### config.mk
export PLATFORM = asap7
export DESIGN_NAME = ireq_arb
export DESIGN_NICKNAME = d
export VERILOG_FILES = /design/src/rtl/srio_pkg.sv /design/src/rtl/ireq_skid.sv /design/src/rtl/ireq_arb.sv
export SDC_FILE = /design/constraint.sdc
export NUM_CORES = 1
export LEC_CHECK = 0
export BUFFER_PORTS_ARGS = -buffer_cell BUFx2_ASAP7_75t_R
export CORE_UTILIZATION = 59
export CORNER = TC
export DETAILED_ROUTE_END_ITERATION = 12
export HOLD_SLACK_MARGIN = 10.0
export PLACE_DENSITY = 0.9
export SKIP_CTS_REPAIR_TIMING = 1
export SYNTH_ARGS = -nofsm -noshare
export SYNTH_HDL_FRONTEND = slang
export SYNTH_SLANG_ARGS = --single-unit
### constraint.sdc
# times in ps, capacitances in fF
create_clock -name log_clk -period 800 [get_ports log_clk]
set_input_delay 120 -clock log_clk [delete_from_list [all_inputs] [get_ports log_clk]]
set_output_delay 120 -clock log_clk [all_outputs]
set_load 2 [all_outputs]
### src/rtl/srio_pkg.sv
// Shared SRIO logical-layer widths, ftype codes and ireq arbiter types.
package srio_pkg;

    localparam int SRIO_DATA_W = 64;
    localparam int SRIO_KEEP_W = 8;
    localparam int SRIO_USER_W = 32;

    localparam logic [3:0] FTYPE_DOORB = 4'hA;
    localparam logic [3:0] FTYPE_NWR   = 4'h5;

    typedef enum logic {
        IDLE,
        XFER
    } arb_state_e;

    typedef struct packed {
        logic [SRIO_DATA_W-1:0] tdata;
        logic [SRIO_KEEP_W-1:0] tkeep;
        logic                   tlast;
        logic [SRIO_USER_W-1:0] tuser;
    } ireq_beat_t;

endpackage

### src/rtl/ireq_skid.sv
// Two-entry register slice for ireq beats; entry 0 is always the head.
module ireq_skid
    import srio_pkg::*;
(
    input  logic       i_clk,
    input  logic       i_rst_n,
    input  logic       i_push,
    input  ireq_beat_t i_beat,
    input  logic       i_pop,
    output ireq_beat_t o_head,
    output logic [1:0] o_count
);

    ireq_beat_t r_e0;
    ireq_beat_t r_e1;
    logic [1:0] r_count;
    logic       w_pop;
    logic       w_push;

    assign w_pop  = i_pop && (r_count != 2'd0);
    assign w_push = i_push && ((r_count != 2'd2) || w_pop);

    always_ff @(posedge i_clk or negedge i_rst_n) begin
        if (!i_rst_n) begin
            r_e0    <= '0;
            r_e1    <= '0;
            r_count <= 2'd0;
        end else begin
            unique case ({w_push, w_pop})
                2'b10: begin
                    if (r_count == 2'd0) r_e0 <= i_beat;
                    else                 r_e1 <= i_beat;
                    r_count <= r_count + 2'd1;
                end
                2'b01: begin
                    r_e0    <= r_e1;
                    r_count <= r_count - 2'd1;
                end
                2'b11: begin
                    if (r_count == 2'd1) begin
                        r_e0 <= i_beat;
                    end else begin
                        r_e0 <= r_e1;
                        r_e1 <= i_beat;
                    end
                end
                default: ;
            endcase
        end
    end

    assign o_head  = r_e0;
    assign o_count = r_count;

endmodule

### src/rtl/ireq_arb.sv
// Packet-locked round-robin arbiter sharing the SRIO ireq channel between
// up to four initiators, with a register slice toward the core.
module ireq_arb
    import srio_pkg::*;
#(
    parameter int NUM_REQ    = 2,
    parameter int BURST_PKTS = 4
) (
    input  logic                           log_clk,
    input  logic                           log_rst_n,
    input  logic [NUM_REQ-1:0]             s_tvalid,
    output logic [NUM_REQ-1:0]             s_tready,
    input  logic [NUM_REQ*SRIO_DATA_W-1:0] s_tdata,
    input  logic [NUM_REQ*SRIO_KEEP_W-1:0] s_tkeep,
    input  logic [NUM_REQ-1:0]             s_tlast,
    input  logic [NUM_REQ*SRIO_USER_W-1:0] s_tuser,
    output logic                           ireq_tvalid_o,
    input  logic                           ireq_tready_in,
    output logic                           ireq_tlast_o,
    output logic [SRIO_DATA_W-1:0]         ireq_tdata_o,
    output logic [SRIO_KEEP_W-1:0]         ireq_tkeep_o,
    output logic [SRIO_USER_W-1:0]         ireq_tuser_o,
    output logic [NUM_REQ-1:0]             grant_o,
    output logic                           busy_o
);

    localparam int IW = 2;

    arb_state_e         r_state, w_state_nxt;
    logic [NUM_REQ-1:0] r_grant, w_grant_nxt;
    logic [IW-1:0]      r_last, w_last_nxt;
    logic [3:0]         r_pkt_cnt, w_pkt_cnt_nxt;
    logic               r_bnd, w_bnd_nxt;

    logic [IW-1:0]      w_pick;
    logic               w_pick_vld;
    logic [IW-1:0]      w_gidx;
    ireq_beat_t         w_beat;
    ireq_beat_t         w_head;
    logic [1:0]         w_count;
    logic [NUM_REQ-1:0] w_acc_vec;
    logic               w_acc;
    logic               w_acc_last;
    logic               w_gvalid;
    logic               w_other;

    function automatic int wrap_idx(input int a);
        return (a >= NUM_REQ) ? a - NUM_REQ : a;
    endfunction

    // Ready comes only from registered grant and slice occupancy.
    assign s_tready   = r_grant & {NUM_REQ{w_count != 2'd2}};
    assign w_acc_vec  = s_tvalid & s_tready;
    assign w_acc      = |w_acc_vec;
    assign w_acc_last = |(w_acc_vec & s_tlast);
    assign w_gvalid   = |(s_tvalid & r_grant);
    assign w_other    = |(s_tvalid & ~r_grant);

    always_comb begin
        w_pick     = '0;
        w_pick_vld = 1'b0;
        for (int k = 1; k <= NUM_REQ; k++) begin
            for (int j = 0; j < NUM_REQ; j++) begin
                if (!w_pick_vld && s_tvalid[j] &&
                    (j == wrap_idx(int'(r_last) + k))) begin
                    w_pick_vld = 1'b1;
                    w_pick     = IW'(j);
                end
            end
        end
    end

    always_comb begin
        w_gidx = '0;
        w_beat = '0;
        for (int j = 0; j < NUM_REQ; j++) begin
            if (r_grant[j]) begin
                w_gidx       = IW'(j);
                w_beat.tdata = s_tdata[j*SRIO_DATA_W +: SRIO_DATA_W];
                w_beat.tkeep = s_tkeep[j*SRIO_KEEP_W +: SRIO_KEEP_W];
                w_beat.tlast = s_tlast[j];
                w_beat.tuser = s_tuser[j*SRIO_USER_W +: SRIO_USER_W];
            end
        end
    end

    always_comb begin
        w_state_nxt   = r_state;
        w_grant_nxt   = r_grant;
        w_last_nxt    = r_last;
        w_pkt_cnt_nxt = r_pkt_cnt;
        w_bnd_nxt     = r_bnd;
        unique case (r_state)
            IDLE: begin
                if (w_pick_vld) begin
                    w_state_nxt   = XFER;
                    w_grant_nxt   = NUM_REQ'(1) << w_pick;
                    w_pkt_cnt_nxt = '0;
                    w_bnd_nxt     = 1'b1;
                end
            end
            XFER: begin
                if (w_acc && w_acc_last) begin
                    if (r_pkt_cnt + 4'd1 == 4'(BURST_PKTS)) begin
                        w_state_nxt = IDLE;
                        w_grant_nxt = '0;
                        w_last_nxt  = w_gidx;
                    end else begin
                        w_pkt_cnt_nxt = r_pkt_cnt + 4'd1;
                        w_bnd_nxt     = 1'b1;
                    end
                end else if (w_acc) begin
                    w_bnd_nxt = 1'b0;
                end else if (r_bnd && !w_gvalid && w_other) begin
                    // Idle owner at a packet edge yields to a waiting source.
                    w_state_nxt = IDLE;
                    w_grant_nxt = '0;
                    w_last_nxt  = w_gidx;
                end
            end
            default: ;
        endcase
    end

    always_ff @(posedge log_clk or negedge log_rst_n) begin
        if (!log_rst_n) begin
            r_state   <= IDLE;
            r_grant   <= '0;
            r_last    <= IW'(NUM_REQ - 1);
            r_pkt_cnt <= '0;
            r_bnd     <= 1'b0;
        end else begin
            r_state   <= w_state_nxt;
            r_grant   <= w_grant_nxt;
            r_last    <= w_last_nxt;
            r_pkt_cnt <= w_pkt_cnt_nxt;
            r_bnd     <= w_bnd_nxt;
        end
    end

    ireq_skid u_skid (
        .i_clk   (log_clk),
        .i_rst_n (log_rst_n),
        .i_push  (w_acc),
        .i_beat  (w_beat),
        .i_pop   (ireq_tready_in),
        .o_head  (w_head),
        .o_count (w_count)
    );

    assign ireq_tvalid_o = (w_count != 2'd0);
    assign ireq_tlast_o  = w_head.tlast;
    assign ireq_tdata_o  = w_head.tdata;
    assign ireq_tkeep_o  = w_head.tkeep;
    assign ireq_tuser_o  = w_head.tuser;
    assign grant_o       = r_grant;
    assign busy_o        = (r_state != IDLE) || (w_count != 2'd0);

endmodule
-- After elaboration in Yosys (flattened, before gate mapping)
Index checks and enable logic that the tools add are counted.
W data, S select, Z words.
- input port bits: 215
- register bits after elaboration: 222
- equality and inequality tests: 21
- multiplexer cells: 44
- $add $sub $neg: 7
- $lt $le $gt $ge: 2
- shifts and indexed selects: 1
- reduce and logical (&&, ||, !) cells: 36
- bitwise gates (word level): 7
- operators with widths (kind ; count):
    $mux W105 ; 6
    $pmux W105 S3 ; 1
    $pmux W105 S2 ; 1
    $eq A2 B32 Y1 const A ; 2
    $logic_not A32 Y1 ; 2
    $mux W32 ; 2
    $mux W2 ; 10
    $mux W1 ; 16
    $logic_and A1 B1 Y1 ; 12
    $mux W4 ; 3
    $ne A2 B2 Y1 const B ; 6
    $and A2 B2 Y2 ; 5
    $reduce_and A3 Y1 ; 3
    $pmux W2 S2 ; 2
    $pmux W4 S2 ; 1
    $reduce_and A4 Y1 ; 2
    $reduce_bool A2 Y1 ; 4
    $reduce_or A2 Y1 ; 4
    $sub A3 B2 Y4 const B ; 2
    $ge A3 B2 Y1 const B ; 2
    $ne A2 B1 Y1 const B ; 3
    $ne A3 B1 Y1 const B ; 2
    $ne A3 B3 Y1 const B ; 2
    $add A4 B1 Y4 const B ; 1
    17 further kinds ; 24

-- Depth between registers and ports, before layout
Gate-level depths: netlist (run 1).
- depth after elaboration: 21
- mapped depth: 8
- mapped depth without buffers: 5

-- Hierarchy
From an unflattened synthesis (run 1), not the netlist that was laid out.
- cells, all modules: 1247
- area, all modules: 182.104 um2
- by module, submodules not included (module ; area each (um2) ; times used ; seq. area each (um2) ; cells each):
    ireq_skid ; 157.318 ; 1 ; 80.365 ; 1049
    ireq_arb ; 24.786 ; 1 ; 3.412 ; 198

-- Least setup slack after synthesis (run 1)
OpenSTA, ideal clock, no wires.
- path type: reg-to-output
- start point: register r_grant[1] (netlist: grant_o[1])
- end point: output port s_tready[1]
- data arrival time: 183.4 ps
- required time: 680.0 ps
- setup slack: 496.6 ps
- buffers on the path: 2
- cell stages (with the launch flop): 5
- cell sequence: DFFASRHQNx1 > INVx1 > BUFx2 > BUFx2 > AND2x2
- word-level cells in the longest chain between the ends: 1
- RTL lines (element ; line ; text):
    start: declaration ; ireq_arb.sv:30 ; logic [NUM_REQ-1:0] r_grant, w_grant_nxt;
    start signal: assignment ; ireq_arb.sv:134 ; r_grant <= w_grant_nxt;
    $and A2 B2 Y2 ; ireq_arb.sv:52 ; assign s_tready = r_grant & {NUM_REQ{w_count != 2'd2}};
    end: declaration ; ireq_arb.sv:12 ; output logic [NUM_REQ-1:0] s_tready,
Every way passes these cells.

-- Worst setup path in the final report (run 1)
- start point: register u_skid.r_count[0] (netlist: u_skid.o_count[0])
- end point: register u_skid.r_e0 (netlist bit u_skid.o_head[25])
- word-level cells in the longest chain between the ends: 8
- elaborated cells on any way between the ends: 18
- classes of those cells: 6 x eq/ne; 2 x mux; 2 x bitwise; 8 x reduce/logical
- RTL lines (element ; line ; text):
    start: declaration ; ireq_skid.sv:16 ; logic [1:0] r_count;
    start signal: assignment ; ireq_skid.sv:33 ; r_count <= r_count + 2'd1;
    start signal: assignment ; ireq_skid.sv:37 ; r_count <= r_count - 2'd1;
    $ne A2 B2 Y1 ; ireq_skid.sv:21, ireq_arb.sv:52 ;
    $and A2 B2 Y2 ; ireq_arb.sv:52 ;
    $and A2 B2 Y2 ; ireq_arb.sv:53 ; assign w_acc_vec = s_tvalid & s_tready;
    $reduce_or A2 Y1 ; ireq_arb.sv:54 ; assign w_acc = |w_acc_vec;
    $logic_and A1 B1 Y1 ; ireq_skid.sv:21 ; assign w_push = i_push && ((r_count != 2'd2) || w_pop);
    $eq A2 B2 Y1 or $eq A2 B1 Y1 (tied branches) ; ireq_skid.sv:29 ; unique case ({w_push, w_pop})
    $ne A2 B1 Y1 (no source line) or $reduce_bool A3 Y1 (tied branches) ; n/a ;
    $reduce_and A2 Y1 (no source line) ; n/a ;
    end signal: assignment ; ireq_skid.sv:31 ; if (r_count == 2'd0) r_e0 <= i_beat;
    end signal: assignment ; ireq_skid.sv:36 ; r_e0 <= r_e1;
    end signal: assignment ; ireq_skid.sv:41 ; r_e0 <= i_beat;
    end: declaration ; ireq_skid.sv:14 ; ireq_beat_t r_e0;
Parallel ways exist; a longest one is shown, timed or not.
A chain may end at the register's enable or synchronous reset.

==> impl_metrics.json, run 1 <==
{
  "critPathArrivalTime_ps": 543,
  "antenna_left": 0,
  "drc_errors": 0,
  "reg2reg_depth": 6,
  "final.setup.tns_ps": 0,
  "yosysMostFrequentCell": "DFFASRHQNx1",
  "critPathCaptureType": "register",
  "max_freq_mhz": 2100,
  "yosys.area_share.xor_xnor_pct": 0.373,
  "synth_top_area_share_pct": 48.7,
  "synth_compound_area_share_pct": 30.1,
  "dieArea_um2": 364,
  "yosysWarnings": 1,
  "drive_gt1_share_pct": 31.4,
  "io_pins": 326,
  "finalPower_mw": 1.95,
  "static-leakage-power_nw": 130,
  "synth.largest_area_cell": "DFFASRHQNx1",
  "multiInputGateArea_um2": 74.3,
  "path_class": "reg2reg",
  "synth.area.top_cells": "DFFASRHQNx1, OAI22x1, AO22x1",
  "grt_pass1_wl_mm": 5.84,
  "worst_slew_pin_slew_ps": 332,
  "synthAdderAreaFrac_pct": 0,
  "grt_max_degree": 125,
  "yosysSeqAreaShare_pct": 48.7,
  "async_flop_share_pct": 100,
  "numCtsBuffers": 26,
  "min_path_type": "in2async",
  "first_iter_violations": 334,
  "ys.flop_type": "DFFASRHQNx1",
  "setup_viol": 0,
  "rsz0062_at_grt": "false",
  "coreArea_um2": 285,
  "cp_max_fo": 116,
  "synth_area_um2": 172,
  "yosys.cell_types.count": 34,
  "regArea_um2": 83.8,
  "io_buffer_count": 325,
  "max-clock-path-buffers": 3,
  "fin_nets": 1835,
  "avgRoutedWirePerCell_um": 2.10,
  "drt-total-wl_mm": 3.70,
  "first_pass_iters": 4,
  "maxCapViolations": 0,
  "grt-ovfl-total": 0,
  "required_ps": 867,
  "ys_seq_elements": 221,
  "placed_cells": 1714,
  "nFillCells": 1365,
  "synthSimpleGateAreaFrac_pct": 12.7,
  "irDropWorstVdd_mv": 4.73,
  "post-route-period-util_pct": 59.4,
  "maxSlewHeadroom_pct": -3.88,
  "track_usage_pct": 12.0,
  "violations": "max-slew violations",
  "start_kind": "register",
  "via_count": 12700,
  "die_height_um": 19.1,
  "finalNonFillerCells": 1762,
  "viasPerCell": 7.23,
  "skew_ps": 6.85,
  "path_clk_slew_ps": 15,
  "fin_crit_ps": 476,
  "gp_congestion": 0.560,
  "power_density_nw_per_um2": 9300,
  "hold_viol": 0,
  "cts_sinks": 221,
  "synth_comb_area_leader": "compound AO/OA/AOI/OAI gates",
  "synth_common_cells": "DFFASRHQNx1, INVx1, AO21x1",
  "syn_avg_cell_area_um2": 0.152,
  "clk_latency_ps": 97,
  "cts_tree": "done",
  "htreeDepth": 1,
  "fp-row-count": 62,
  "cts_root_buffer": "BUFx4",
  "final_max_slew_viol_count": 20,
  "status": "finished, violations left",
  "antennaDiodeCount": 0,
  "syn_to_final_growth_pct": 22.1,
  "hpwl_mm": 2.52,
  "start_util_pct": 60.4,
  "grt_pass1_vias": 11800,
  "die_x_um": 19.1,
  "final_core_util_pct": 73.7,
  "syn_inst": 1129
}
-- worst max-delay path: stages, from the launching register on --
cell	delay, ps
DFFASRHQNx1	91
INVx2	24
AND2x2	27
AO21x2	86
BUFx24	71
AO21x1	53
OAI22x1	17
-- stage by stage --
step | setup slack, ps | cell area [um^2] | hold slack (ps)
after global routing | 317 | 210 | 22.2
after CTS | 333 | 209 | 34.7
after floorplan | 497 | 182 | 55.1
after global placement | 343 | 202 | 56.9
final | 324 | 210 | 17.7
after detailed placement | 339 | 202 | 56.9
-- sequential cells by signal, indices dropped and copies added (netlist names) --
name	flops
r_state	1
r_last	1
grant_o	2
r_bnd	1
u_skid.o_head	105
r_pkt_cnt	4
u_skid.o_count	2
u_skid.r_e1	105
-- metal layers --
layer | track usage, % | share of wire [%] | routed length (um)
M7 | 0 | 0 | 0
M3 | 23.6 | 48 | 1770
M5 | 3.55 | 5.1 | 190
M6 | 0 | 0 | 0
M2 | 27.8 | 33 | 1230
M4 | 4.22 | 14 | 516
-- cell families (layout without fill, tap and decap cells) --
kind of cell | count (synthesis) | count (layout)
buffers and inverters | 214 | 503
other | 1 | 221
AND/OR/NAND/NOR | 246 | 246
AO/OA/AOI/OAI | 443 | 443
flip-flops | 221 | 221
XOR/XNOR | 4 | 4
-- final timing paths --
kind | from | endpoint | slack (ps)
max | u_skid.o_count[0]$_DFFE_PN0P_ | u_skid.o_head[25]$_DFFE_PN0P_ | 324
min reg2reg | u_skid.o_head[45]$_DFFE_PN0P_ | u_skid.o_head[45]$_DFFE_PN0P_ | 57
min | log_rst_n | r_pkt_cnt[0]$_DFFE_PN0P_ | 18
max in group asynchronous | log_rst_n | u_skid.r_e1[10]$_DFFE_PN0P_ | 545
min in group log_clk | s_tlast[1] | u_skid.o_head[32]$_DFFE_PN0P_ | 56
max reg2reg | u_skid.o_count[0]$_DFFE_PN0P_ | u_skid.o_head[25]$_DFFE_PN0P_ | 324
-- power breakdown --
group          internal [mW]  switching, mW
Clock                  0.161          0.113
Sequential             0.562          0.124
Combinational          0.463          0.527
-- placed cells by master (no fill, tap or decap), drive strengths merged --
master	count
AOI211	1
INV	121
TIEHI	221
XNOR2	4
AOI22	1
AO221	2
OR4	1
OA21	106
AND2	8
OR2	2
AOI21	5
NOR2	109
OA211	1
BUF	382
AO22	107
DFFASRHQN	221
OR3	2
OAI22	105
AO33	1
AO21	112
NAND3	1
OA31	1
NAND2	110
OAI21	1
AND4	4
AND3	9
-- cell type report --
type | count | area share [%]
sequential | 221 | 39.9
multi-input combinational | 693 | 35.4
timing repair buffer | 336 | 12.5
tie | 221 | 4.61
clock buffer | 46 | 3.30
inverter | 121 | 2.56
tap | 124 | 1.72
No activity file was read; power rests on OpenSTA's default activity.
==> run 2: changes to the inputs <==
CORE_UTILIZATION = 55   (was 59)
PLACE_DENSITY = 0.85   (was 0.9)
clock period = 440 ps   (was 800 ps; I/O delays follow)
==> impl_metrics.json, run 2 (synthesis gave the netlist of run 1 again) <==
{
  "p_switching_mw": 1.43,
  "skew_ps": 6.49,
  "irDropWorstVdd_mv": 4.47,
  "die_x_um": 19.7,
  "p_clk_share_pct": 13.9,
  "final_cell_mix": "BUFx2, DFFASRHQNx1, TIEHIx1",
  "combPwrFrac_pct": 52.0,
  "io_pins": 326,
  "finalPower_mw": 3.66,
  "via_count": 13800,
  "critPathTopFamily": "compound AO/OA/AOI/OAI gates",
  "finalNonFillerCells": 1954,
  "nFillCells": 1385,
  "dieArea_um2": 387,
  "max-clock-path-buffers": 3,
  "gp_congestion": 0.545,
  "die_height_um": 19.7,
  "power_density_nw_per_um2": 16300,
  "p_sw_share_pct": 39.0,
  "required_ps": 512,
  "htreeDepth": 1,
  "grt_pass1_wl_mm": 5.92,
  "path_class": "reg2reg",
  "start_kind": "register",
  "power_frac_seq_pct": 34.1,
  "path_cells": "INVx2 -> AND2x2 -> AO21x2 -> BUFx24 -> AO21x1 -> OAI22x1",
  "first_iter_violations": 452,
  "maxSlewHeadroom_pct": 39.8,
  "hold_viol": 0,
  "cp_slowest_cell": "DFFASRHQNx1",
  "clk_latency_ps": 99,
  "critPathCaptureType": "register",
  "placement.cell_area_um2": 204,
  "rsz0062_at_grt": "false",
  "drt-total-wl_mm": 4.05,
  "avgRoutedWirePerCell_um": 2.07,
  "crit_start": "u_skid.o_count[0]$_DFFE_PN0P_",
  "final.setup.tns_ps": 0,
  "p_int_mw": 2.23,
  "setup_viol": 0,
  "hold_slack_ps": 11.8,
  "first_pass_iters": 4,
  "critPathMaxStageDelay_ps": 89,
  "placed_cells": 1730,
  "grt-ovfl-total": 0,
  "start_util_pct": 55.6,
  "io_buffer_count": 325,
  "fin_nets": 2024,
  "drc_errors": 0,
  "r2r_start": "u_skid.o_count[0]$_DFFE_PN0P_",
  "coreArea_um2": 309,
  "fin_ws_ps": 45.4,
  "numCtsBuffers": 27,
  "drive_gt1_share_pct": 38.4,
  "antenna_left": 0,
  "hpwl_mm": 2.65,
  "track_usage_pct": 11.4,
  "fp-row-count": 65,
  "grt_pass1_vias": 12000,
  "cp.buffers_inverters": 2,
  "finalInstanceArea_um2": 224,
  "post-route-period-util_pct": 89.7,
  "viasPerCell": 7.04,
  "dpl_worst_slack_ps": 98.1,
  "final_max_slew_viol_count": 0,
  "cp_max_fo": 80,
  "cts_sinks": 221,
  "fin_crit_ps": 395,
  "grt_max_degree": 87,
  "final_core_util_pct": 72.6,
  "path_clk_slew_ps": 16,
  "critPathArrivalTime_ps": 466,
  "worst_slew_pin_slew_ps": 193,
  "layout_commonest_cell": "BUFx2",
  "status": "complete, no violations",
  "cts_root_buffer": "BUFx4",
  "syn_to_final_growth_pct": 30.4,
  "antennaDiodeCount": 0,
  "cts_tree": "done",
  "min_path_type": "in2async",
  "max_freq_mhz": 2530,
  "maxCapViolations": 0,
  "static-leakage-power_nw": 145
}
run 2: power groups by stage:
stage,combinational (mW),clock (mW),sequential (mW)
5_1_grt,1.99,0.534,1.26
2_1_floorplan,1.52,0,1.22
6_report,1.90,0.511,1.25
4_1_cts,1.80,0.513,1.25
3_3_place_gp,1.76,0,1.25
3_5_place_dp,1.79,0,1.26
run 2: per-layer routing:
layer / vias to the layer above / GRT usage (%) / wire length [um]
M7: - / 0 / 0
M6: 0 / 0 / 0
M5: 2 / 3.45 / 246
M4: 242 / 3.33 / 508
M3: 1064 / 23.3 / 2010
M2: 7439 / 25.8 / 1280
M1: 5012 / - / -
run 2: worst reg2reg max path: stages (launching register included):
cell	delay, ps
DFFASRHQNx1	89
INVx2	25
AND2x2	27
AO21x2	52
BUFx24	52
AO21x1	108
OAI22x1	17
run 2: final timing paths:
| kind | slack [ps] | cells after the start | to |
|---|---|---|---|
| setup / recovery | 45 | 6 | u_skid.o_head[13]$_DFFE_PN0P_ |
| hold / removal | 12 | 4 | u_skid.r_e1[71]$_DFFE_PN0P_ |
| setup reg to reg | 45 | 6 | u_skid.o_head[13]$_DFFE_PN0P_ |
| hold reg to reg | 57 | 1 | u_skid.o_head[76]$_DFFE_PN0P_ |
| max in group asynchronous | 357 | 4 | u_skid.o_head[39]$_DFFE_PN0P_ |
| min in group log_clk | 12 | 4 | u_skid.o_head[39]$_DFFE_PN0P_ |
run 2: area by class of cell:
cell class | instances | area, um^2 | share of cell area (%)
Clock buffer | 43 | 7.01 | 3.13
Multi-Input combinational cell | 693 | 74.3 | 33.2
Inverter | 121 | 5.37 | 2.39
Clock inverter | 1 | 0.0729 | 0.0325
Tap cell | 130 | 3.79 | 1.69
Tie cell | 221 | 9.67 | 4.31
Sequential cell | 221 | 83.8 | 37.4
Timing Repair Buffer | 524 | 40.2 | 17.9
==> run 3: changes to the inputs <==
--- a/config.mk
+++ b/config.mk
@@ -11,2 +11,3 @@
 export DETAILED_ROUTE_END_ITERATION = 12
+export GPL_TIMING_DRIVEN = 0
 export HOLD_SLACK_MARGIN = 10.0
==> constraint.sdc (replaced) <==
# times in ps, capacitances in fF
create_clock -name log_clk -period 440 [get_ports log_clk]
set_input_delay 44 -clock log_clk [delete_from_list [all_inputs] [get_ports log_clk]]
set_output_delay 44 -clock log_clk [all_outputs]
set_load 2 [all_outputs]
==> impl_metrics.json, run 3 (synthesis gave the netlist of run 1 again) <==
{
  "antennaDiodeCount": 0,
  "htreeDepth": 1,
  "grt_pass1_vias": 12400,
  "path_clk_slew_ps": 16,
  "worst_slew_pin_slew_ps": 239,
  "syn_to_final_growth_pct": 42.6,
  "critPathArrivalTime_ps": 336,
  "avgRoutedWirePerCell_um": 2.21,
  "setup_viol": 0,
  "fin_nets": 2293,
  "static-leakage-power_nw": 167,
  "irDropWorstVdd_mv": 5.22,
  "violations": "negative hold slack",
  "gp_congestion": 0.557,
  "fp-row-count": 65,
  "hold_slack_ps": -9.64,
  "die_x_um": 19.7,
  "layout_commonest_cell": "BUFx2",
  "cts_root_buffer": "BUFx4",
  "io_pins": 326,
  "final_core_util_pct": 79.4,
  "grt_max_degree": 67,
  "first_pass_iters": 4,
  "skew_ps": 8.27,
  "m3_length_mm": 2.61,
  "io_buffer_count": 325,
  "fin_crit_ps": 380,
  "max-clock-path-buffers": 3,
  "maxCapViolations": 0,
  "track_usage_pct": 12.8,
  "die_height_um": 19.7,
  "post-route-period-util_pct": 86.3,
  "dieArea_um2": 387,
  "max_freq_mhz": 2630,
  "drive_gt1_share_pct": 46.3,
  "min_path_type": "in2reg",
  "start_util_pct": 55.6,
  "viasPerCell": 6.99,
  "placed_cells": 1807,
  "coreArea_um2": 309,
  "critPathCaptureType": "output port",
  "crit_start": "grant_o[1]$_DFFE_PN0P_",
  "hold_viol": 52,
  "required_ps": 396,
  "hpwl_mm": 3.15,
  "nFillCells": 1273,
  "status": "finished, violations left",
  "rsz0062_at_grt": "false",
  "power_density_nw_per_um2": 16300,
  "antenna_left": 0,
  "cts_tree": "done",
  "grt_pass1_wl_mm": 6.41,
  "path_class": "reg2out",
  "drt-total-wl_mm": 4.92,
  "maxSlewHeadroom_pct": 25.4,
  "via_count": 15600,
  "r2r_start": "grant_o[1]$_DFFE_PN0P_",
  "dr_wl_m4_um": 679,
  "finalNonFillerCells": 2226,
  "first_iter_violations": 367,
  "drt-m2-wl_mm": 1.41,
  "grt-ovfl-total": 0,
  "min-delay-start": "s_tdata[46]",
  "numCtsBuffers": 27,
  "start_kind": "register",
  "cts_sinks": 221,
  "final_cell_mix": "BUFx2, DFFASRHQNx1, TIEHIx1",
  "final_max_slew_viol_count": 0,
  "drc_errors": 0,
  "clk_latency_ps": 99,
  "cp_max_fo": 10
}
[run 3: stage by stage]
stage               total power, mW  TNS [ps]  instance area, um^2  worst slack, ps  hold slack (ps)
finish                         3.99         0                  245             60.3            -9.64
global route                   4.10         0                  245             45.4            -12.5
CTS                            3.69         0                  218             55.1            -56.1
detailed placement             3.16         0                  210              120             49.9
global placement               3.13      -360                  209             -129             56.8
floorplan                      2.75         0                  182              154             17.3
[run 3: worst paths after layout]
path | slack (ps) | to | cells after the start
worst max-delay path | 60 | s_tready[1] | 5
worst min-delay path | -10 | u_skid.o_head[87]$_DFFE_PN0P_ | 4
worst max register to register | 86 | u_skid.o_head[65]$_DFFE_PN0P_ | 9
worst min register to register | 56 | u_skid.o_head[99]$_DFFE_PN0P_ | 1
max in group asynchronous | 198 | u_skid.o_head[17]$_DFFE_PN0P_ | 7
min in group asynchronous | 26 | u_skid.r_e1[86]$_DFFE_PN0P_ | 6
[run 3: power breakdown]
part / switching [mW] / internal (mW)
Sequential: 0.230 / 1.02
Clock: 0.214 / 0.317
Combinational: 1.12 / 1.09
[run 3: critical path: stages, from the launching register on]
cell,delay (ps)
DFFASRHQNx1,71
INVx1,28
BUFx2,49
BUFx2,44
AND2x2,24
BUFx2,20
[run 3: layout make-up]
| cell class | instances | area (um^2) | share of cell area (%) |
|---|---|---|---|
| Buffer | 93 | 8.40 | 3.43 |
| Multi-Input combinational cell | 693 | 74.3 | 30.3 |
| Tap cell | 130 | 3.79 | 1.55 |
| Tie cell | 221 | 9.67 | 3.94 |
| Sequential cell | 221 | 83.8 | 34.2 |
| Clock inverter | 1 | 0.321 | 0.131 |
| Clock buffer | 46 | 7.38 | 3.01 |
| Inverter | 121 | 5.35 | 2.18 |
| Timing Repair Buffer | 700 | 52.2 | 21.3 |
[run 3: per-layer routing]
metal  track usage, %  up-vias
M4               3.49      261
M2               28.4     8264
M3               26.9     1482
M7                  0        -
M6                  0        0
M1                  -     5553
M5               3.55        2
